**src/rtl/crc_pause_ctx_stack.sv**
```systemverilog
// LIFO of paused fingerprint-task contexts: pause 'store' pushes key/CRC context,
// unpause 'setfsm' pops it. Top-of-stack, occupancy and sticky error flags are registered.
module crc_pause_ctx_stack #(
    parameter int KEY_WIDTH = 4,
    parameter int CTX_WIDTH = 32,
    parameter int DEPTH     = 8,
    parameter int PTR_WIDTH = 3
) (
    input  logic                 clk,
    input  logic                 rst,
    input  logic                 push,
    input  logic [KEY_WIDTH-1:0] push_key,
    input  logic [CTX_WIDTH-1:0] push_ctx,
    input  logic                 pop,
    input  logic                 flush,
    input  logic                 clr_err,
    output logic [KEY_WIDTH-1:0] tos_key,
    output logic [CTX_WIDTH-1:0] tos_ctx,
    output logic                 empty_n,
    output logic                 full,
    output logic [PTR_WIDTH:0]   depth,
    output logic                 overflow,
    output logic                 underflow
);

    localparam logic [PTR_WIDTH:0] DEPTH_C = (PTR_WIDTH+1)'(DEPTH);
    localparam logic [PTR_WIDTH:0] ZERO_C  = {(PTR_WIDTH+1){1'b0}};
    localparam logic [PTR_WIDTH:0] ONE_C   = (PTR_WIDTH+1)'(1);
    localparam logic [PTR_WIDTH:0] TWO_C   = (PTR_WIDTH+1)'(2);

    logic [KEY_WIDTH-1:0] mem_key_r [DEPTH];
    logic [CTX_WIDTH-1:0] mem_ctx_r [DEPTH];

    logic [PTR_WIDTH:0]   depth_nxt_s;
    logic [KEY_WIDTH-1:0] key_nxt_s;
    logic [CTX_WIDTH-1:0] ctx_nxt_s;
    logic                 wr_en_s;
    logic [PTR_WIDTH-1:0] wr_idx_s;
    logic [PTR_WIDTH-1:0] rd_idx_s;
    logic                 ovf_evt_s;
    logic                 unf_evt_s;
    logic                 is_empty_s;
    logic                 is_full_s;

    // Next-state decode of the strobes; flush overrides push/pop entirely.
    always_comb begin
        depth_nxt_s = depth;
        key_nxt_s   = tos_key;
        ctx_nxt_s   = tos_ctx;
        wr_en_s     = 1'b0;
        wr_idx_s    = PTR_WIDTH'(depth);
        rd_idx_s    = PTR_WIDTH'(depth - TWO_C);
        ovf_evt_s   = 1'b0;
        unf_evt_s   = 1'b0;
        is_empty_s  = (depth == ZERO_C);
        is_full_s   = (depth == DEPTH_C);
        if (flush) begin
            depth_nxt_s = ZERO_C;
            key_nxt_s   = {KEY_WIDTH{1'b0}};
            ctx_nxt_s   = {CTX_WIDTH{1'b0}};
        end else if (push && pop) begin
            wr_en_s   = 1'b1;
            key_nxt_s = push_key;
            ctx_nxt_s = push_ctx;
            if (is_empty_s) begin
                unf_evt_s   = 1'b1;
                depth_nxt_s = ONE_C;
                wr_idx_s    = {PTR_WIDTH{1'b0}};
            end else begin
                // Replace the top entry in place.
                wr_idx_s = PTR_WIDTH'(depth - ONE_C);
            end
        end else if (push) begin
            if (is_full_s) begin
                ovf_evt_s = 1'b1;
            end else begin
                wr_en_s     = 1'b1;
                depth_nxt_s = depth + ONE_C;
                key_nxt_s   = push_key;
                ctx_nxt_s   = push_ctx;
            end
        end else if (pop) begin
            if (is_empty_s) begin
                unf_evt_s = 1'b1;
            end else begin
                depth_nxt_s = depth - ONE_C;
                if (depth == ONE_C) begin
                    key_nxt_s = {KEY_WIDTH{1'b0}};
                    ctx_nxt_s = {CTX_WIDTH{1'b0}};
                end else begin
                    key_nxt_s = mem_key_r[rd_idx_s];
                    ctx_nxt_s = mem_ctx_r[rd_idx_s];
                end
            end
        end else begin
            depth_nxt_s = depth;
        end
    end

    // Entry storage; intentionally not cleared by reset.
    always_ff @(posedge clk) begin
        if (wr_en_s) begin
            mem_key_r[wr_idx_s] <= push_key;
            mem_ctx_r[wr_idx_s] <= push_ctx;
        end
    end

    // Registered outputs and sticky flags (an error event beats clr_err).
    always_ff @(posedge clk) begin
        if (rst) begin
            depth     <= ZERO_C;
            tos_key   <= {KEY_WIDTH{1'b0}};
            tos_ctx   <= {CTX_WIDTH{1'b0}};
            empty_n   <= 1'b0;
            full      <= 1'b0;
            overflow  <= 1'b0;
            underflow <= 1'b0;
        end else begin
            depth     <= depth_nxt_s;
            tos_key   <= key_nxt_s;
            tos_ctx   <= ctx_nxt_s;
            empty_n   <= (depth_nxt_s != ZERO_C);
            full      <= (depth_nxt_s == DEPTH_C);
            overflow  <= ovf_evt_s | (overflow & ~clr_err);
            underflow <= unf_evt_s | (underflow & ~clr_err);
        end
    end

endmodule

```
**config.mk**
```make
export PLATFORM = asap7
export DESIGN_NAME = crc_pause_ctx_stack
export DESIGN_NICKNAME = d
export VERILOG_FILES = /design/src/rtl/crc_pause_ctx_stack.sv
export SDC_FILE = /design/constraint.sdc
export NUM_CORES = 1
export LEC_CHECK = 0
export BUFFER_PORTS_ARGS = -buffer_cell BUFx4_ASAP7_75t_R
export CAP_MARGIN = 20
export CELL_PAD_IN_SITES_DETAIL_PLACEMENT = 0
export CELL_PAD_IN_SITES_GLOBAL_PLACEMENT = 2
export CORE_UTILIZATION = 30
export CORNER = BC
export DETAILED_ROUTE_END_ITERATION = 6
export HOLD_SLACK_MARGIN = 3.0
export PLACE_DENSITY_LB_ADDON = 0.1
export SKIP_LAST_GASP = 1
export SYNTH_ARGS = -nofsm -noshare
export SYNTH_HDL_FRONTEND = slang
export SYNTH_SLANG_ARGS = --single-unit
```
**constraint.sdc**
```tcl
# times in ps, capacitances in fF
create_clock -name clk -period 210 [get_ports clk]
set_input_delay 21 -clock clk [delete_from_list [all_inputs] [get_ports clk]]
set_output_delay 21 -clock clk [all_outputs]
set_load 2 [all_outputs]
```
**asap7_excerpts/config.mk**
```make
# From asap7/config.mk (excerpt)
# A value set with ?= is a default, which the design's own settings replace.
export DONT_USE_CELLS          = *x1p*_ASAP7* *xp*_ASAP7*
export DONT_USE_CELLS          += SDF* ICG*
export IO_PLACER_H             ?= M4
export IO_PLACER_V             ?= M5
export MIN_ROUTING_LAYER       ?= M2
export MIN_CLK_ROUTING_LAYER   ?= M4
export MAX_ROUTING_LAYER       ?= M7
```
**asap7_excerpts/tech.lef**
```lef
# From asap7/lef/asap7_tech_1x_201209.lef (excerpt)
LAYER M1
  TYPE ROUTING ;
  DIRECTION VERTICAL ;
  PITCH 0.036 ;
  WIDTH 0.018 ;
END M1
LAYER M2
  TYPE ROUTING ;
  DIRECTION HORIZONTAL ;
  WIDTH 0.018 ;
  PITCH 0.045 0.036 ;
END M2
LAYER M3
  TYPE ROUTING ;
  DIRECTION VERTICAL ;
  PITCH 0.036 ;
  WIDTH 0.018 ;
END M3
LAYER M4
  TYPE ROUTING ;
  DIRECTION HORIZONTAL ;
  PITCH 0.048 ;
  WIDTH 0.024 ;
END M4
LAYER M5
  TYPE ROUTING ;
  DIRECTION VERTICAL ;
  PITCH 0.048 ;
  WIDTH 0.024 ;
END M5
LAYER M6
  TYPE ROUTING ;
  DIRECTION HORIZONTAL ;
  PITCH 0.064 ;
  WIDTH 0.032 ;
END M6
LAYER M7
  TYPE ROUTING ;
  DIRECTION VERTICAL ;
  PITCH 0.064 ;
  WIDTH 0.032 ;
  TYPE ROUTING ;
  DIRECTION VERTICAL ;
END M7
# From asap7/lef/asap7sc7p5t_28_R_1x_220121a.lef (excerpt)
SITE asap7sc7p5t
  CLASS CORE ;
  SIZE 0.054 BY 0.270 ;
END asap7sc7p5t
```
**asap7_excerpts/setRC.tcl**
```tcl
# From asap7/setRC.tcl (excerpt)
# kohm/um and fF/um, for estimates until the routed wires are extracted.
set_layer_rc -layer M2 -resistance 4.62311E-02 -capacitance 1.84542E-01
set_layer_rc -layer M3 -resistance 3.63251E-02 -capacitance 1.53955E-01
set_layer_rc -layer M4 -resistance 2.03083E-02 -capacitance 1.89434E-01
set_layer_rc -layer M5 -resistance 1.93005E-02 -capacitance 1.71593E-01
set_layer_rc -layer M6 -resistance 1.18619E-02 -capacitance 1.76146E-01
set_layer_rc -layer M7 -resistance 1.25311E-02 -capacitance 1.47030E-01
set_wire_rc -signal -resistance 3.23151E-02 -capacitance 1.73323E-01
set_wire_rc -clock -resistance 5.13971E-02 -capacitance 1.44549E-01
```
**asap7_excerpts/cells.lib**
```liberty
/* An excerpt, not the whole library; the values are those that the flow read. Cells: for some kinds
   of gate, the type with the most instances after synthesis of run 1. It also covers part of the
   worst setup path after layout of run 1. Some of that path's arcs have their delay table, with
   only the index points near the path's slews and loads. Where several tables fit an arc's edges,
   the slowest sets its delay; tables that set no delay on this path are left out. Further tables
   are examples, with their first few index points only. Units and nominal conditions, the same in
   each file, are given once. Everything else is left out. */
/* asap7/lib/NLDM/asap7sc7p5t_AO_RVT_FF_nldm_211120.lib.gz */
library (asap7sc7p5t_AO_RVT_FF_nldm_211120) {
  delay_model : table_lookup;
  capacitive_load_unit (1,ff);
  leakage_power_unit : "1pW";
  time_unit : "1ps";
  voltage_unit : "1V";
  input_threshold_pct_fall : 50;
  input_threshold_pct_rise : 50;
  nom_temperature : 0;
  nom_voltage : 0.77;
  output_threshold_pct_fall : 50;
  output_threshold_pct_rise : 50;
  slew_lower_threshold_pct_fall : 10;
  slew_lower_threshold_pct_rise : 10;
  slew_upper_threshold_pct_fall : 90;
  slew_upper_threshold_pct_rise : 90;
  operating_conditions (PVT_0P77V_0C) {
    process : 1;
    temperature : 0;
    voltage : 0.77;
  }
  lu_table_template (delay_template_7x7_x1) {
    variable_1 : input_net_transition;
    variable_2 : total_output_net_capacitance;
  }
  cell (AO21x1_ASAP7_75t_R) {
    area : 0.08748;
    leakage_power () {
      value : 82.0151;
    }
    pin (Y) {
      direction : output;
      function : "(A1 * A2) + (B)";
    }
    pin (A1) {
      direction : input;
      capacitance : 0.620008;
    }
    pin (A2) {
      direction : input;
      capacitance : 0.634173;
    }
    pin (B) {
      direction : input;
      capacitance : 0.634463;
    }
  }
  cell (AO33x2_ASAP7_75t_R) {
    area : 0.1458;
    pin (Y) {
      direction : output;
      function : "(A1 * A2 * A3) + (B1 * B2 * B3)";
      timing () {
        related_pin : "B1";
        timing_sense : positive_unate;
        timing_type : combinational;
        when : "(A1 * A2 * !A3 * B2 * B3)";
        cell_rise (delay_template_7x7_x1) {
          index_1 ("10, 20, 40");
          index_2 ("1.44, 2.88, 5.76");
          values ( \
            "22.5985, 25.8033, 31.0163", \
            "25.4585, 28.6548, 33.8529", \
            "30.1898, 33.4416, 38.6895" \
          );
        }
      }
    }
    pin (A1) {
      direction : input;
      capacitance : 0.545852;
    }
    pin (A2) {
      direction : input;
      capacitance : 0.48147;
    }
    pin (A3) {
      direction : input;
      capacitance : 0.514887;
    }
    pin (B1) {
      direction : input;
      capacitance : 0.579361;
    }
    pin (B2) {
      direction : input;
      capacitance : 0.521092;
    }
    pin (B3) {
      direction : input;
      capacitance : 0.542474;
    }
  }
}
/* asap7/lib/NLDM/asap7sc7p5t_INVBUF_RVT_FF_nldm_220122.lib.gz */
library (asap7sc7p5t_INVBUF_RVT_FF_nldm_211120) {
  lu_table_template (delay_template_7x7_x1) {
    variable_1 : input_net_transition;
    variable_2 : total_output_net_capacitance;
  }
  cell (BUFx10_ASAP7_75t_R) {
    area : 0.20412;
    pin (Y) {
      direction : output;
      function : "A";
      timing () {
        related_pin : "A";
        timing_sense : positive_unate;
        timing_type : combinational;
        cell_fall (delay_template_7x7_x1) {
          index_1 ("5, 10");
          index_2 ("46.08, 92.16, 184.32");
          values ( \
            "27.7819, 39.3631, 62.0046", \
            "29.4263, 41.002, 63.6441" \
          );
        }
      }
    }
    pin (A) {
      direction : input;
      capacitance : 1.3354;
    }
  }
}
/* asap7/lib/NLDM/asap7sc7p5t_OA_RVT_FF_nldm_211120.lib.gz */
library (asap7sc7p5t_OA_RVT_FF_nldm_211120) {
  lu_table_template (delay_template_7x7_x1) {
    variable_1 : input_net_transition;
    variable_2 : total_output_net_capacitance;
  }
  cell (OA211x2_ASAP7_75t_R) {
    area : 0.11664;
    pin (Y) {
      direction : output;
      function : "(A1 * B * C) + (A2 * B * C)";
      timing () {
        related_pin : "A1";
        timing_sense : positive_unate;
        timing_type : combinational;
        cell_rise (delay_template_7x7_x1) {
          index_1 ("5, 10");
          index_2 ("1.44, 2.88");
          values ( \
            "19.359, 22.2435", \
            "20.7787, 23.5675" \
          );
        }
      }
    }
    pin (A1) {
      direction : input;
      capacitance : 0.541166;
    }
    pin (A2) {
      direction : input;
      capacitance : 0.570419;
    }
    pin (B) {
      direction : input;
      capacitance : 0.437017;
    }
    pin (C) {
      direction : input;
      capacitance : 0.447261;
    }
  }
  cell (OA21x2_ASAP7_75t_R) {
    area : 0.10206;
    leakage_power () {
      value : 118.393;
    }
    pin (Y) {
      direction : output;
      function : "(A1 * B) + (A2 * B)";
    }
    pin (A1) {
      direction : input;
      capacitance : 0.618357;
    }
    pin (A2) {
      direction : input;
      capacitance : 0.64849;
    }
    pin (B) {
      direction : input;
      capacitance : 0.636321;
    }
  }
}
/* asap7/lib/NLDM/asap7sc7p5t_SIMPLE_RVT_FF_nldm_211120.lib.gz */
library (asap7sc7p5t_SIMPLE_RVT_FF_nldm_250407) {
  lu_table_template (delay_template_7x7) {
    variable_1 : input_net_transition;
    variable_2 : total_output_net_capacitance;
  }
  cell (NAND2x1_ASAP7_75t_R) {
    area : 0.08748;
    cell_leakage_power : 73.0228;
    leakage_power () {
      value : 73.0228;
    }
    pin (Y) {
      direction : output;
      function : "(!A) + (!B)";
      timing () {
        related_pin : "A";
        timing_sense : negative_unate;
        timing_type : combinational;
        cell_rise (delay_template_7x7) {
          index_1 ("80, 160");
          index_2 ("0.72, 1.44");
          values ( \
            "22.6271, 26.6672", \
            "31.9254, 37.2873" \
          );
        }
      }
    }
    pin (A) {
      direction : input;
      capacitance : 1.07898;
    }
    pin (B) {
      direction : input;
      capacitance : 1.08055;
    }
  }
  cell (NOR2x1_ASAP7_75t_R) {
    area : 0.08748;
    cell_leakage_power : 45.8729;
    leakage_power () {
      value : 45.8729;
    }
    pin (Y) {
      direction : output;
      function : "(!A * !B)";
    }
    pin (A) {
      direction : input;
      capacitance : 1.08944;
    }
    pin (B) {
      direction : input;
      capacitance : 1.10419;
    }
  }
}
/* asap7/lib/NLDM/asap7sc7p5t_SEQ_RVT_FF_nldm_220123.lib */
library (asap7sc7p5t_SEQ_RVT_FF_nldm_220123) {
  lu_table_template (delay_template_7x7) {
    variable_1 : input_net_transition;
    variable_2 : total_output_net_capacitance;
  }
  power_lut_template (passive_power_template_7x1) {
    variable_1 : input_transition_time;
  }
  cell (DFFHQNx1_ASAP7_75t_R) {
    area : 0.2916;
    leakage_power () {
      value : 150.698;
    }
    pin (QN) {
      direction : output;
      function : "IQN";
    }
    pin (CLK) {
      direction : input;
      capacitance : 0.52201;
      internal_power () {
        when : "(!D * !QN)";
        fall_power (passive_power_template_7x1) {
          index_1 ("5, 10");
          values ( \
            "0.729938, 0.724046" \
          );
        }
      }
    }
    pin (D) {
      direction : input;
      capacitance : 0.62135;
    }
    ff (IQN,IQNN) {
      clocked_on : "CLK";
      next_state : "!D";
    }
  }
  cell (DFFHQNx3_ASAP7_75t_R) {
    area : 0.32076;
    pin (QN) {
      direction : output;
      function : "IQN";
      timing () {
        related_pin : "CLK";
        timing_sense : non_unate;
        timing_type : rising_edge;
        cell_fall (delay_template_7x7) {
          index_1 ("5, 10, 20, 40");
          index_2 ("2.88, 5.76, 11.52");
          values ( \
            "49.1891, 54.5272, 62.8761", \
            "50.7415, 56.0784, 64.429", \
            "53.4892, 58.8273, 67.1793", \
            "57.4321, 62.7642, 71.1176" \
          );
        }
      }
    }
    pin (CLK) {
      direction : input;
      capacitance : 0.522174;
    }
    pin (D) {
      direction : input;
      capacitance : 0.621641;
    }
    ff (IQN,IQNN) {
      clocked_on : "CLK";
      next_state : "!D";
    }
  }
}
```
# Yosys cells after proc, flatten, opt, wreduce, memory -nomap -nowiden
# Memories as Yosys holds them, arrays and structs flattened.
# Index checks and enable logic that the tools add are counted.
# W data, S select, Z words.
# op_classes
reduce_logical	6
bitwise	5
n_addsub	3
eq_ne	5
mux	37
# ops
op	count
$mux W32	6
$mux W4	13
$mux W1	15
$mux W3	3
$eq A4 B4 Y1 const B	2
$ne A3 B2 Y1 const B	2
$add A4 B1 Y4 const B	1
$eq A4 B1 Y1 const B	1
$logic_not A4 Y1	1
$reduce_bool A4 Y1	1
$sub A4 B1 Y4 const B	1
$reduce_and A3 Y1	1
$reduce_bool A3 Y1	1
$sub A3 B2 Y3 const B	1
$and A1 B1 Y1	2
$or A1 B1 Y1	2
$reduce_or A2 Y1	1
$logic_and A1 B1 Y1	1
$not A1 Y1	1
# word_totals
mem_count	2
register_bits	44
in_bits	42
word_cells	65
ramBits	288
# mem_list
name	words	width	rd	rd_ports_with_merged_regs	write_ports	line	rtl
mem_ctx_r	8	32	1	0	1	32	logic [CTX_WIDTH-1:0] mem_ctx_r [DEPTH];
mem_key_r	8	4	1	0	1	31	logic [KEY_WIDTH-1:0] mem_key_r [DEPTH];

# Depth between registers and ports, before layout
# Gate-level depths: netlist of run 1.
# depth
word_depth	7
ltp_mapped	8

# Worst setup path before layout of run 1
# No wires, ideal clock.
# synth_timing
path_kind	register to register
start	register depth[1]
end	memory mem_ctx_r[1][12]
t_required_ps	194.9
path_stages_with_launch	9
path_slack_ps	14.6
n_path_buf	3
arrival_ps	180.4
cell_sequence	DFFHQNx1 > BUFx6f > INVx3 > OR3x1 > AO211x2 > BUFx3 > BUFx3 > NAND2x1 > OA21x2
# synth_between
elab_chain_len	7
word_cells_on_any_way	12
# synth_lines
item	line	rtl
start: declaration	21	output logic [PTR_WIDTH:0] depth,
start signal: assignment	119	depth <= depth_nxt_s;
$eq A4 B4 Y1	56	is_full_s = (depth == DEPTH_C);
$mux W1	74	if (is_full_s) begin
$mux W1	73	end else if (push) begin
$mux W1	61	end else if (push && pop) begin
$mux W1	57	if (flush) begin
$mux W1	102	if (wr_en_s) begin
$mux W1 (implied by the code)	104	mem_ctx_r[wr_idx_s] <= push_ctx;
end: declaration	32	
# Parallel ways exist; a longest one is shown, timed or not.

# Worst setup path in the final report of run 1
# layout_timing
start	register depth[0]
end	register tos_ctx[25]
# layout_between
elab_chain_len	7
word_cells_on_any_way	13
# layout_lines
item	line	rtl
$sub A3 B2 Y3	52	rd_idx_s = PTR_WIDTH'(depth - TWO_C);
$mem_v2 Z8 W32	n/a	
$mux W32	87	if (depth == ONE_C) begin
$mux W32	83	if (is_empty_s) begin
$mux W32	82	end else if (pop) begin
$mux W32	73	
$mux W32	61	
end signal: assignment	113	tos_ctx <= {CTX_WIDTH{1'b0}};
end signal: assignment	121	tos_ctx <= ctx_nxt_s;
end: declaration	18	output logic [CTX_WIDTH-1:0] tos_ctx,
# Parallel ways exist; a longest one is shown, timed or not. The select of a mux whose other input is x is not followed.
# A chain may end at the register's enable or synchronous reset.

# The excerpt's cells in the synthesized netlist of run 1
# synth_cells_by_type
cell_type	count	total_area_um2
NAND2x1	435	38.054
DFFHQNx1	332	96.811
AO21x1	221	19.333
NOR2x1	184	16.096
OA21x2	146	14.901
AO33x2	72	10.498
OA211x2	38	4.432
other types (27)	275	23.678
total	1703	223.803

# Slew, load and delay along the final worst setup path of run 1
# Loads are pin plus wire capacitance. Wire resistance can move a delay away from a plain table lookup.
# layout_launch
path_kind	register to register
launch_clock_arrival_ps	69.6
# layout_path_arcs
cell_type	arc	edges	wire_delay_in_ps	input_slew_ps	fanout	load_fF	cell_delay_ps
DFFHQNx3	CLK->QN	rise->fall	0.0	15.5	3	2.97	52.4
BUFx6f	A->Y	fall->fall	0.2	21.8	8	8.53	19.6
BUFx3	A->Y	fall->fall	0.3	11.4	1	1.52	14.3
BUFx10	A->Y	fall->fall	0.1	6.0	36	47.91	20.2
NAND2x1	A->Y	fall->rise	26.4	86.2	1	0.68	23.1
AO33x2	B1->Y	rise->rise	0.1	23.3	1	0.69	24.6
OA21x2	A2->Y	rise->rise	0.0	9.2	1	0.67	15.0
OA211x2	A1->Y	rise->rise	0.1	6.7	1	0.80	18.6
# layout_capture
arrival_ps	284.5
t_required_ps	270.7
path_slack_ps	-13.7

==> results.txt, run 1 <==
The post-detailed-routing wire length came out at between 5000 and 6000 um. Dividing the final minimum period by the clock period gives 1.065. The routed wire length on M3 is slightly below 3000 um.

The per-cell routed wire length came out at 2.651 um. When the netlist entered floorplanning its net count stood at roughly 1700. The slew at the pin closest to its max-slew limit came out at approximately 90 ps. The clock net in this run drives a total of around 330 sinks.

In this run the standard cell core region covers approximately 740 um^2. Setup repair after global routing could not meet its margin everywhere. Clock skew on the completed layout was measured at around 7.5 ps.

The least setup slack across all paths after layout came out at -13.74 ps. The synthesized instance count came out at 1703. The share of layout cells above drive strength 1 is 0.3642. The total iterations of the first detailed-routing run came out at 4. The detailed router placed 15537 vias in this run.

Buffers placed on the I/O ports in this run total 85. The predominant post-synthesis flop cell is DFFHQNx1. The flow ran to the end, but the final reports show violations. The routed design uses around 240 um of M4 wire. The die outline area came out at 859.3 um^2. The critical path required time came out at around 270 ps. The number of antenna-violating nets in the routed design came out at 0. In this run the critical register-to-register path is launched from depth[0]. The netlist area before placement is around 220 um^2. The count of standard-cell rows is 100. The die height came out at a little under 30 um. The final setup violation count came out at 70. The post-route setup TNS came out at -307.3 ps.

After synthesis the netlist holds a flip-flop and latch count of about 330. The final weighted congestion of routability-driven global placement is ~0.53. The final-stage net count is about 2000.

The critical path class is reg2reg. In the global route stage, overall resource usage came out at 0.07765. The wire length of the first global-routing pass came out at approximately 8400 um.

The clock insertion delay at the later pin of the skew report came out at between 60 and 70 ps. The design area is approximately 260 um^2. The cell area after placement came out at 239.8 um^2. The pre-CTS worst setup slack is -8.560 ps. After global routing the overflow that remains totals 0.

The number of violations of the max-capacitance limit came out at 0. The reg-to-reg endpoint is tos_ctx[25]. The worst hold path passes through 4 cells. The tightest min-delay check is of the in2reg type. The detail-routed via count per cell came out at roughly 7.2.

The CTS tree is built. The starting density of the core is 0.3040. The number of slew-limit violations in the final report came out at 0. The highest net fanout along the worst path is 36. The fraction of synthesized cell area taken by the top area cell type came out at 0.4326. The total of warnings raised by yosys came out at 1.

The cell type with the highest aggregate area in the netlist is DFFHQNx1. The static leakage came out at about 180 nW. The number of cells on the worst reg-to-reg path is 7.

The placed instance count came out at approximately 2000. Relative to the synthesized area, the layout overhead comes to 18.05%. The arrival time of the worst setup path came out at between 200 and 300 ps. The time the final worst path needs with I/O delays and setup came out at 223.7 ps.

The count of boundary I/O pins came out at 86. The level count of the clock H-tree is 1. The critical path endpoint category is a flop. Buffers inserted during clock tree synthesis total 21. The maximum vdd drop is about 0.011 V. STA classifies the critical path startpoint as a flop. The initial DRC count came out at around 340. Power spread over the standard cell area amounts to between 20000 and 25000 mW/mm^2. The fill cell instance count of the final layout came out at approximately 3600.

Entering global routing, the biggest net connects 39 pins. The startpoint identified for the worst hold timing path is push_ctx[19]. The top cell types in the final layout, fill and taps aside, are NAND2x1, DFFHQNx1, AO21x1. The library cell used most frequently in the layout, excluding fill and tap cells, is NAND2x1. For this run, the register share of the synthesized area comes to 0.4326. The cell at the root of the clock tree is BUFx8. The post-synthesis cell type count came out at 34. The number of inserted diodes is 0. The setup slack of the worst register-to-register path came out at -14 ps. Ranked by total cell area, the synthesized netlist is headed by DFFHQNx1, NAND2x1, AO21x1. The checks that failed: negative setup slack. The post-CTS clock slew at the launch and capture registers of the worst setup and hold paths is around 15 ps. In this run the horizontal extent of the chip is about 29 um. The detailed router put a total of 2521 um of wire on M2. The path with the worst hold slack has its endpoint at mem_ctx_r[2][19].

The worst slew slack as a fraction of its limit is 0.7179. The number of standard cells in the final layout excluding fillers came out at around 2200. The half-perimeter wire length of the detailed placement result came out at about 3700 um. For this run, asynchronously set or reset flops after synthesis account for 0. The number of remaining DRC errors came out at 0. The achievable frequency is approximately 4500 MHz. The mean instance size in the synthesized netlist came out at 0.1314 um^2. The final count of hold timing violations came to 0. The buffer depth of the longest clock path came out at 3. The via count of the first global-routing pass is between 10000 and 15000.
-- per-stage QoR --
| step | util | total power [mW] | hold WS [ps] |
|---|---|---|---|
| 2_1_floorplan | - | 4.236 | 17.32 |
| 3_3_place_gp | 0.3256 | 4.432 | 36.70 |
| 3_5_place_dp | 0.3256 | 4.431 | 36.97 |
| 4_1_cts | 0.3529 | 6.526 | 4.438 |
| 5_1_grt | 0.3588 | 6.682 | 4.246 |
| 6_report | 0.3588 | 6.500 | 7.391 |
-- cells in the mapped netlist, types with 4 or more instances --
cell      count
INVx1        46
BUFx3        21
OA31x2        4
BUFx6f       18
OR4x1         4
NAND2x1     435
OA211x2      38
DFFHQNx1    332
NOR2x1      184
AND2x2       10
OA21x2      146
OR3x1         9
AO33x2       72
BUFx4f       16
AND4x1        4
AND3x1        5
BUFx2       115
AO21x1      221
-- where the power goes --
group	switching, mW	internal [mW]
sequential	0.301	2.94
clock	0.921	1.13
combinational	0.488	0.720
-- worst max path at each step --
stage	end	slack, ps	startpoint
2_1_floorplan	mem_ctx_r[1][12]	15	depth[1]
3_3_place_gp	mem_ctx_r[0][28]	-9	depth[0]
3_5_place_dp	mem_key_r[1][1]	-9	depth[0]
4_1_cts	tos_key[3]	-6	depth[0]
5_1_grt	tos_ctx[24]	-20	depth[0]
6_report	tos_ctx[25]	-14	depth[0]
-- worst max-delay path, stage by stage, from the launching register on --
cell,delay (ps)
DFFHQNx3,52
BUFx6f,20
BUFx3,14
BUFx10,20
NAND2x1,23
AO33x2,25
OA21x2,15
OA211x2,19
-- final cells by class --
type	instances	area (um^2)	share of cell area
Multi-Input combinational cell	1152	111.8	0.4233
Sequential cell	332	96.84	0.3666
Timing Repair Buffer	353	37.08	0.1403
Clock buffer	31	8.369	0.03168
Tap cell	251	7.319	0.02770
Inverter	49	2.260	0.008554
Clock inverter	5	0.4811	0.001821
-- metal layers --
metal | GRT usage | part of all wire
M2 | 0.1853 | 0.44
M3 | 0.1669 | 0.50
M5 | 0.01118 | 0.020
M6 | 0 | 0
M4 | 0.01128 | 0.041
M7 | 0 | 0
-- cell families after synthesis --
family | after synthesis | share of synthesized area
buffers and inverters | 219 | 0.07564
flip-flops | 332 | 0.4326
AND/OR/NAND/NOR | 659 | 0.2597
XOR/XNOR | 1 | 0.0007818
AO/OA/AOI/OAI | 492 | 0.2313
-- flip-flops by register name, summed over array words and instances, names as in the netlist --
signal     flops
full           1
underflow      1
overflow       1
tos_ctx       32
depth          4
tos_key        4
mem_key_r     32
empty_n        1
mem_ctx_r    256
-- timing repair --
item                       in CTS  in global routing
pin swaps                       3                  8
hold endpoints to repair      331                  0
hold buffers                  125                  0
setup buffers                  10                  6
resized for setup              18                 63
gates cloned                    2                  3
setup endpoints to repair      93                212
(Power assumes the default switching activity.)
==> run 2, diff against run 1 <==
--- a/config.mk
+++ b/config.mk
@@ -11,6 +11,7 @@
 export CELL_PAD_IN_SITES_GLOBAL_PLACEMENT = 2
 export CORE_UTILIZATION = 30
 export CORNER = BC
+export CTS_BUF_LIST = BUFx16f_ASAP7_75t_R
 export DETAILED_ROUTE_END_ITERATION = 6
 export HOLD_SLACK_MARGIN = 3.0
 export PLACE_DENSITY_LB_ADDON = 0.1
==> results.txt, run 2 (synthesis results as in run 1) <==
The achievable frequency is 4426 MHz (was 4470 MHz). The slew at the pin closest to its max-slew limit came out at 65.22 ps (was 90.28 ps). The time the final worst path needs with I/O delays and setup was 225.9 ps (was 223.7 ps). The design area came to 260.6 um^2 (was 264.2 um^2). The internal power of the cells is 4.666 mW (was 4.790 mW). The master of the slowest instance on the critical path is DFFHQNx3 (unchanged). The post-CTS clock slew at the launch and capture registers of the worst setup and hold paths came out at 15 ps (about the same). The power per cell area came out at 24490 mW/mm^2 (was 24600 mW/mm^2). Highest-count cells in the layout ignoring fill and taps: NAND2x1, DFFHQNx1, AO21x1 (unchanged).

The number of violations of the max-capacitance limit is 0 (unchanged). The number of slew-limit violations in the final report is 0 (unchanged). The per-cell routed wire length came to 2.718 um (was 2.651 um). Cell-by-cell trace of the critical path: BUFx6f, OR2x2, OR3x1, AO21x2, BUFx12f, NAND2x2, OA21x2 (was BUFx6f, BUFx3, BUFx10, NAND2x1, AO33x2, OA21x2, OA211x2). The family with the most delay on the worst path is flip-flops (was compound AO/OA/AOI/OAI gates). The part of the cycle the worst path needs came out at 1.076 (was 1.065).

The final weighted congestion of routability-driven global placement is 0.5348 (unchanged). The clock insertion delay at the later pin of the skew report came out at 61 ps (was 70 ps). The class of the most critical hold timing path was in2reg (unchanged). The number of buffers added on ports is 85 (unchanged). The number of buffers created by CTS is 21 (unchanged). The highest net fanout along the worst path came out at 15 (was 36).

The critical path class is reg2reg (unchanged). The static leakage came out at 181.5 nW (was 184.0 nW). The fraction of power consumed by combinational cells is 0.186 (about the same).

The via count of the first global-routing pass was 13973 (was 14171). The post-route clock skew came out at 7.687 ps (was 7.524 ps). The switching power as a share of total power came out at 0.2687 (was 0.2631).

The post-detailed-routing wire length came to 5838 um (was 5760 um). The count of standard-cell rows is 100 (unchanged). Violated checks: negative setup slack (unchanged).

The critical path required time is 258 ps (was 271 ps). The setup slack of the worst register-to-register path came out at -16 ps (was -14 ps). The least setup slack across all paths after layout is -15.95 ps (was -13.74 ps). Biggest registers after layout: mem_ctx_r: 256 flops, mem_key_r: 32 flops, tos_ctx: 32 flops (unchanged).

The CTS tree is built (unchanged). The remaining global-route overflow came out at 0 (unchanged). The startpoint type of the worst setup path is a flop (unchanged).

The CTS sink count came to 332 (unchanged). The leading cell type in the layout, fill and taps excluded was NAND2x1 (unchanged). The number of antenna-violating nets in the routed design came out at 0 (unchanged). The net switching power came to 1.715 mW (was 1.710 mW). The number of standard cells in the final layout excluding fillers came out at 2148 (was 2173). The fill cell instance count of the final layout was 3573 (was 3569). The power share of the clock group came out at 0.307 (was 0.316).

The initial DRC count is 332 (was 343). The largest net degree at the start of global routing came out at 39 (unchanged). The cell area after placement was 239.8 um^2 (unchanged).

The starting density of the core is 0.3040 (unchanged). RSZ-0062 raised after global routing: yes (unchanged). The worst slew slack as a fraction of its limit came to 0.7962 (was 0.7179). The maximum vdd drop is 0.01091 V (was 0.01109 V). Status: finished, violations left (unchanged). The final-stage net count came out at 1926 (was 1951).

The buffer depth of the longest clock path is 3 (unchanged). The level count of the clock H-tree is 1 (unchanged). The share of layout cells above drive strength 1 is 0.3437 (was 0.3642). The area growth from synthesis to layout was 16.43% (was 18.05%).

The die height came out at 29.31 um (unchanged). The arrival time of the worst setup path is 274 ps (was 284 ps). The die outline width came to 29.31 um (unchanged). The critical path endpoint category is a flop (unchanged). The total power consumption of the routed design is 6.381 mW (was 6.500 mW). The total global-route track usage came out at 0.07714 (was 0.07765). The wire length of the first global-routing pass is 8324 um (was 8395 um). The maximum cell stage delay along the critical path is 62 ps (was 52 ps). The cell at the root of the clock tree was BUFx16f (was BUFx8). The half-perimeter wire length of the detailed placement result was 3664 um (unchanged). The via total after detailed routing is 15519 (was 15537). The sequential cell fraction of total power is 0.507 (was 0.498). The final setup violation count was 134 (was 70). The number of flip-flops under the largest register name came out at 256 (unchanged). The number of remaining DRC errors is 0 (unchanged). The final count of hold timing violations came out at 0 (unchanged). The count of boundary I/O pins is 86 (unchanged).

The buffering stage count on the worst path with inverters included came to 2 (was 3). The number of inserted diodes is 0 (unchanged). The register containing the most flip-flops in the final layout is mem_ctx_r (unchanged).

The detail-routed via count per cell came to 7.225 (was 7.150). The placeable core region came out at 736.3 um^2 (unchanged). The total iterations of the first detailed-routing run came out at 4 (unchanged). The placed instance count came out at 1991 (unchanged). The die outline area came to 859.3 um^2 (unchanged).
## run 2: cell count changes in the layout (fill, tap and decap cells not counted), sizes merged
cell	previous run	this run
BUF	384	351
INV	54	62
## run 2: layout make-up
cell class	count	area [um^2]	share of cell area
clock buffers	23	7.377	0.02831
clock inverters	13	0.9185	0.003525
repair buffers	328	35.28	0.1354
multi-input cells	1152	110.6	0.4244
inverters	49	2.260	0.008673
flip-flops and latches	332	96.84	0.3716
well taps	251	7.319	0.02809
## run 2: worst register-to-register path, delay by kind of cell (launching register included)
family | cells | stage delay (ps)
AOI/OAI and AO/OA | 2 | 43
buffers and inverters | 2 | 39
DFF | 1 | 62
and+or+nand+nor | 3 | 72
## run 2: per-layer routing
metal / share of wire / GRT usage / wire [um]
M7: 0 / 0 / 0
M6: 0 / 0 / 0
M5: 0.021 / 0.01146 / 121
M4: 0.043 / 0.01133 / 252
M3: 0.50 / 0.1657 / 2948
M2: 0.43 / 0.1837 / 2515
## run 2: stage by stage
stage / setup slack (ps) / hold WS, ps / TNS, ps / utilization
after floorplan: 14.56 / 17.32 / 0 / -
after global placement: -8.525 / 36.70 / -334.8 / 0.3256
after detailed placement: -8.560 / 36.97 / -408.2 / 0.3256
after CTS: -3.679 / -18.43 / -62.46 / 0.3473
after global routing: -20.29 / 4.909 / -1708 / 0.3539
final: -15.95 / 8.213 / -853.8 / 0.3539
## run 2: timing repair
| item | 4_1_cts | 5_1_grt |
|---|---|---|
| hold buffers | 88 | 2 |
| hold endpoints to repair | 323 | 8 |
| setup buffers | 7 | 16 |
| cloned | 1 | 7 |
| setup endpoints to repair | 69 | 238 |
| gates resized for setup | 11 | 46 |
| pin swaps | 1 | 6 |
## run 2: path summary, 6_finish.rpt
| check | startpoint | end | depth (start not counted) |
|---|---|---|---|
| max | depth[0] | mem_ctx_r[3][5] | 7 |
| min | rst | depth[0] | 5 |
| max reg2reg | depth[0] | mem_ctx_r[3][5] | 7 |
| min reg2reg | mem_ctx_r[3][23] | mem_ctx_r[3][23] | 2 |
## run 2: power groups by stage
stage / Clock [mW] / Sequential [mW] / Combinational, mW
4_1_cts: 2.00 / 3.24 / 1.17
3_5_place_dp: 0 / 3.31 / 1.12
5_1_grt: 2.06 / 3.25 / 1.25
6_report: 1.96 / 3.23 / 1.19
3_3_place_gp: 0 / 3.31 / 1.12
2_1_floorplan: 0 / 3.28 / 0.956
==> run 3, diff against run 2 <==
--- a/config.mk
+++ b/config.mk
@@ -5,6 +5,7 @@
 export SDC_FILE = /design/constraint.sdc
 export NUM_CORES = 1
 export LEC_CHECK = 0
+export ABC_AREA = 1
 export BUFFER_PORTS_ARGS = -buffer_cell BUFx4_ASAP7_75t_R
 export CAP_MARGIN = 20
 export CELL_PAD_IN_SITES_DETAIL_PLACEMENT = 0
==> results.txt, run 3 <==
The arrival time of the worst setup path was 287 ps (was 274 ps). The post-synthesis share of cell area spent on full adders, half adders and majority gates came to 0 (unchanged). The proportion of register bits with asynchronous set or reset after synthesis is 0 (unchanged). The predominant post-synthesis flop cell is DFFHQNx1 (unchanged). The number of standard cells in the final layout excluding fillers came out at 3022 (was 2148). The die outline area came out at 0.001138 mm^2 (was 859.3 um^2). The number of storage elements in the synthesis netlist is 332 (unchanged). The fill cell instance count of the final layout came out at 4847 (was 3573). The total of warnings raised by yosys came out at 1 (unchanged).

The static leakage is 257.3 nW (was 181.5 nW). The time the final worst path needs with I/O delays and setup is 231.3 ps (was 225.9 ps). Violated checks: negative setup slack (unchanged). The family with the most delay on the worst path was buffers and inverters (was flip-flops). The clock insertion delay at the later pin of the skew report came out at 63 ps (was 61 ps). The netlist area before placement came out at 302.2 um^2 (was 223.8 um^2). The worst slew slack as a fraction of its limit was 0.5998 (was 0.7962). The mean instance size in the synthesized netlist came to 0.1275 um^2 (was 0.1314 um^2). The synthesized instance count came out at 2370 (was 1703). The count of standard-cell rows is 117 (was 100). The class of the most critical hold timing path was in2reg (unchanged).

The placeable core region came to 0.001001 mm^2 (was 736.3 um^2). The highest net fanout along the worst path is 8 (was 15). The post-route setup TNS came out at -3890 ps (was -853.8 ps). The post-CTS clock slew at the launch and capture registers of the worst setup and hold paths came out at 13 ps (was 15 ps). The final count of hold timing violations came to 0 (unchanged). The compound-cell area share of the yosys netlist came out at 0.2505 (was 0.2313). The critical path required time is 266 ps (was 258 ps). The number of nets produced by synthesis came out at 2412 (was 1745). The M4 wire length is 350 um (was 252 um). The buffer depth of the longest clock path was 3 (unchanged). The die height came out at 33.74 um (was 29.31 um). Cell-by-cell trace of the critical path: BUFx6f, AND2x4, BUFx6f, AOI21x1, OAI21x1, NOR2x2, BUFx12f, BUFx12f, NAND3x1, NAND2x1 (was BUFx6f, OR2x2, OR3x1, AO21x2, BUFx12f, NAND2x2, OA21x2).

The level count of the clock H-tree is 1 (unchanged). The die outline width was 33.74 um (was 29.31 um). RSZ-0062 raised after global routing: yes (unchanged). The area growth from synthesis to layout came out at 23.89% (was 16.43%).

The post-detailed-routing wire length is 8779 um (was 5838 um). Most instantiated cells after synthesis: NAND2x1, INVx1, DFFHQNx1, OAI21x1, NAND3x1 (was NAND2x1, DFFHQNx1, AO21x1, NOR2x1, OA21x2). The synthesized-area fraction occupied by and/or/nand/nor cells was 0.3066 (was 0.2597). The post-route clock skew is 6.678 ps (was 7.687 ps). The number of inserted diodes is 0 (unchanged).

The detail-routed via count per cell is 7.081 (was 7.225). The final cell utilization of the core came to 0.3739 (was 0.3539). The CTS tree was built (unchanged). The final weighted congestion of routability-driven global placement came out at 0.5593 (was 0.5348). The combinational family with the most area after synthesis is simple AND/OR/NAND/NOR gates (unchanged). The final setup violation count is 325 (was 134). The total global-route track usage is 0.09130 (was 0.07714). The cell at the root of the clock tree is BUFx16f (unchanged).

The via count of the first global-routing pass came to 19655 (was 13973). The least setup slack across all paths after layout is -21.34 ps (was -15.95 ps). Highest-count cells in the layout ignoring fill and taps: NAND2x1, INVx1, DFFHQNx1 (was NAND2x1, DFFHQNx1, AO21x1).

The number of buffers created by CTS was 22 (was 21). The register containing the most flip-flops in the final layout is mem_ctx_r (unchanged). The number of violations of the max-capacitance limit is 0 (unchanged). The post-synthesis cell type count came out at 29 (was 34).

The maximum cell stage delay along the critical path is 44 ps (was 62 ps). Status: finished, violations left (unchanged). The leading cell type in the layout, fill and taps excluded is NAND2x1 (unchanged). The slew at the pin closest to its max-slew limit came out at 128.1 ps (was 65.22 ps). The starting density of the core is 0.3018 (was 0.3040). The maximum vdd drop came out at 0.007874 V (was 0.01091 V). The largest net degree at the start of global routing is 50 (was 39).

The power per cell area is 21130 mW/mm^2 (was 24490 mW/mm^2). Synth area leaders: DFFHQNx1, NAND3x1, OAI21x1 (was DFFHQNx1, NAND2x1, AO21x1). The cell type with the highest aggregate area in the netlist is DFFHQNx1 (unchanged). The master of the slowest instance on the critical path is DFFHQNx2 (was DFFHQNx3). The total power consumption of the routed design came out at 7.912 mW (was 6.381 mW). The initial DRC count came to 288 (was 332). The final-stage net count came to 2759 (was 1926). The remaining global-route overflow is 0 (unchanged). The number of buffers added on ports came out at 85 (unchanged). The achievable frequency is 4323 MHz (was 4426 MHz). The startpoint type of the worst setup path is a flop (unchanged).

The CTS sink count came out at 332 (unchanged). The setup slack of the worst register-to-register path is -21 ps (was -16 ps). The per-cell routed wire length is 2.905 um (was 2.718 um). The critical path class is reg2reg (unchanged). The half-perimeter wire length of the detailed placement result is 5864 um (was 3664 um).

The buffering stage count on the worst path with inverters included came to 4 (was 2). The number of flip-flops under the largest register name came to 256 (unchanged). The placed instance count is 2832 (was 1991).

The critical path endpoint category was a flop (unchanged). Biggest registers after layout: mem_ctx_r: 256 flops, mem_key_r: 32 flops, tos_ctx: 32 flops (unchanged). The part of the cycle the worst path needs came to 1.102 (was 1.076). The via total after detailed routing is 21400 (was 15519). The wire length of the first global-routing pass came out at 12720 um (was 8324 um). The total iterations of the first detailed-routing run is 5 (was 4). The detailed-routing wirelength on M2 is 4134 um (was 2515 um).

The fraction of synthesized cell area taken by the top area cell type is 0.3204 (was 0.4326). The portion of the post-synthesis area used by sequential elements came out at 0.3204 (was 0.4326). The cell with the most instances after synthesis is NAND2x1 (unchanged). The number of slew-limit violations in the final report came out at 0 (unchanged).

The routed wire length on M3 is 4176 um (was 2948 um). The number of antenna-violating nets in the routed design is 0 (unchanged). The number of remaining DRC errors came out at 0 (unchanged). The share of layout cells above drive strength 1 is 0.2572 (was 0.3437).

The count of boundary I/O pins is 86 (unchanged). The XOR/XNOR share of the synthesized area came out at 0.001592 (was 0.0007818).
-- run 3: cell types whose count changed in the layout (fill, tap and decap cells not counted), moves of 72 or more --
cell     before  now
AO33x2       72    0
BUFx6f       61  152
OA21x2      146   38
AO21x1      220   72
AOI21x1       2  194
NAND3x1       0  191
OAI21x1       2  302
INVx1        48  347
NOR2x1      184   92
-- run 3: worst min-delay path, stage by stage --
cell and delay, ps:
BUFx2 10, BUFx2 12, BUFx4 19, NAND3x1 11, NAND2x1 6
-- run 3: power breakdown --
group	switching, mW	internal [mW]
Sequential	0.163	3.17
Combinational	1.54	1.06
Clock	0.962	1.02
Total	2.67	5.24
-- run 3: final cells by class --
class / instances / area, um^2 / area share
multi-input combinational: 1459 / 175.4 / 0.4684
sequential: 332 / 96.84 / 0.2587
timing repair buffer: 552 / 70.09 / 0.1872
inverter: 350 / 15.45 / 0.04128
tap: 293 / 8.544 / 0.02282
clock buffer: 23 / 7.377 / 0.01971
clock inverter: 13 / 0.7290 / 0.001947
-- run 3: per-layer routing --
metal	GRT usage	part of all wire
M2	0.2395	0.47
M7	0	0
M5	0.01003	0.013
M4	0.01042	0.040
M3	0.1824	0.48
M6	0	0
-- run 3: final timing paths --
kind	startpoint	endpoint	cells past startpoint
setup reg to reg	depth[0]	mem_ctx_r[0][1]	10
hold reg to reg	mem_ctx_r[6][1]	mem_ctx_r[6][1]	3
hold / removal	push_ctx[16]	mem_ctx_r[7][16]	5
setup / recovery	depth[0]	mem_ctx_r[0][1]	10
-- run 3: kinds of logic (layout without fill, tap and decap cells) --
group | count (synthesis) | in the layout
AND/OR/NAND/NOR | 810 | 810
AO/OA/AOI/OAI | 645 | 645
buffers and inverters | 580 | 938
flip-flops | 332 | 332
XOR/XNOR | 3 | 4
-- run 3: metrics by stage --
stage          hold slack, ps  setup WS, ps  cell area [um^2]
2_1_floorplan           26.21        -1.862             303.0
3_3_place_gp            38.29        -22.23             335.5
3_5_place_dp            38.36        -24.94             335.5
4_1_cts                 3.058        -15.10             366.3
5_1_grt                 6.972        -25.04             374.4
6_report                8.704        -21.34             374.4
-- run 3: timing repair --
action / in CTS / in global routing
endpoints found under the setup margin: 326 / 327
hold buffers: 94 / 0
setup buffers: 30 / 14
pin swaps: 36 / 32
cloned: 15 / 2
gates resized for setup: 185 / 78
endpoints found under the hold margin: 332 / 0
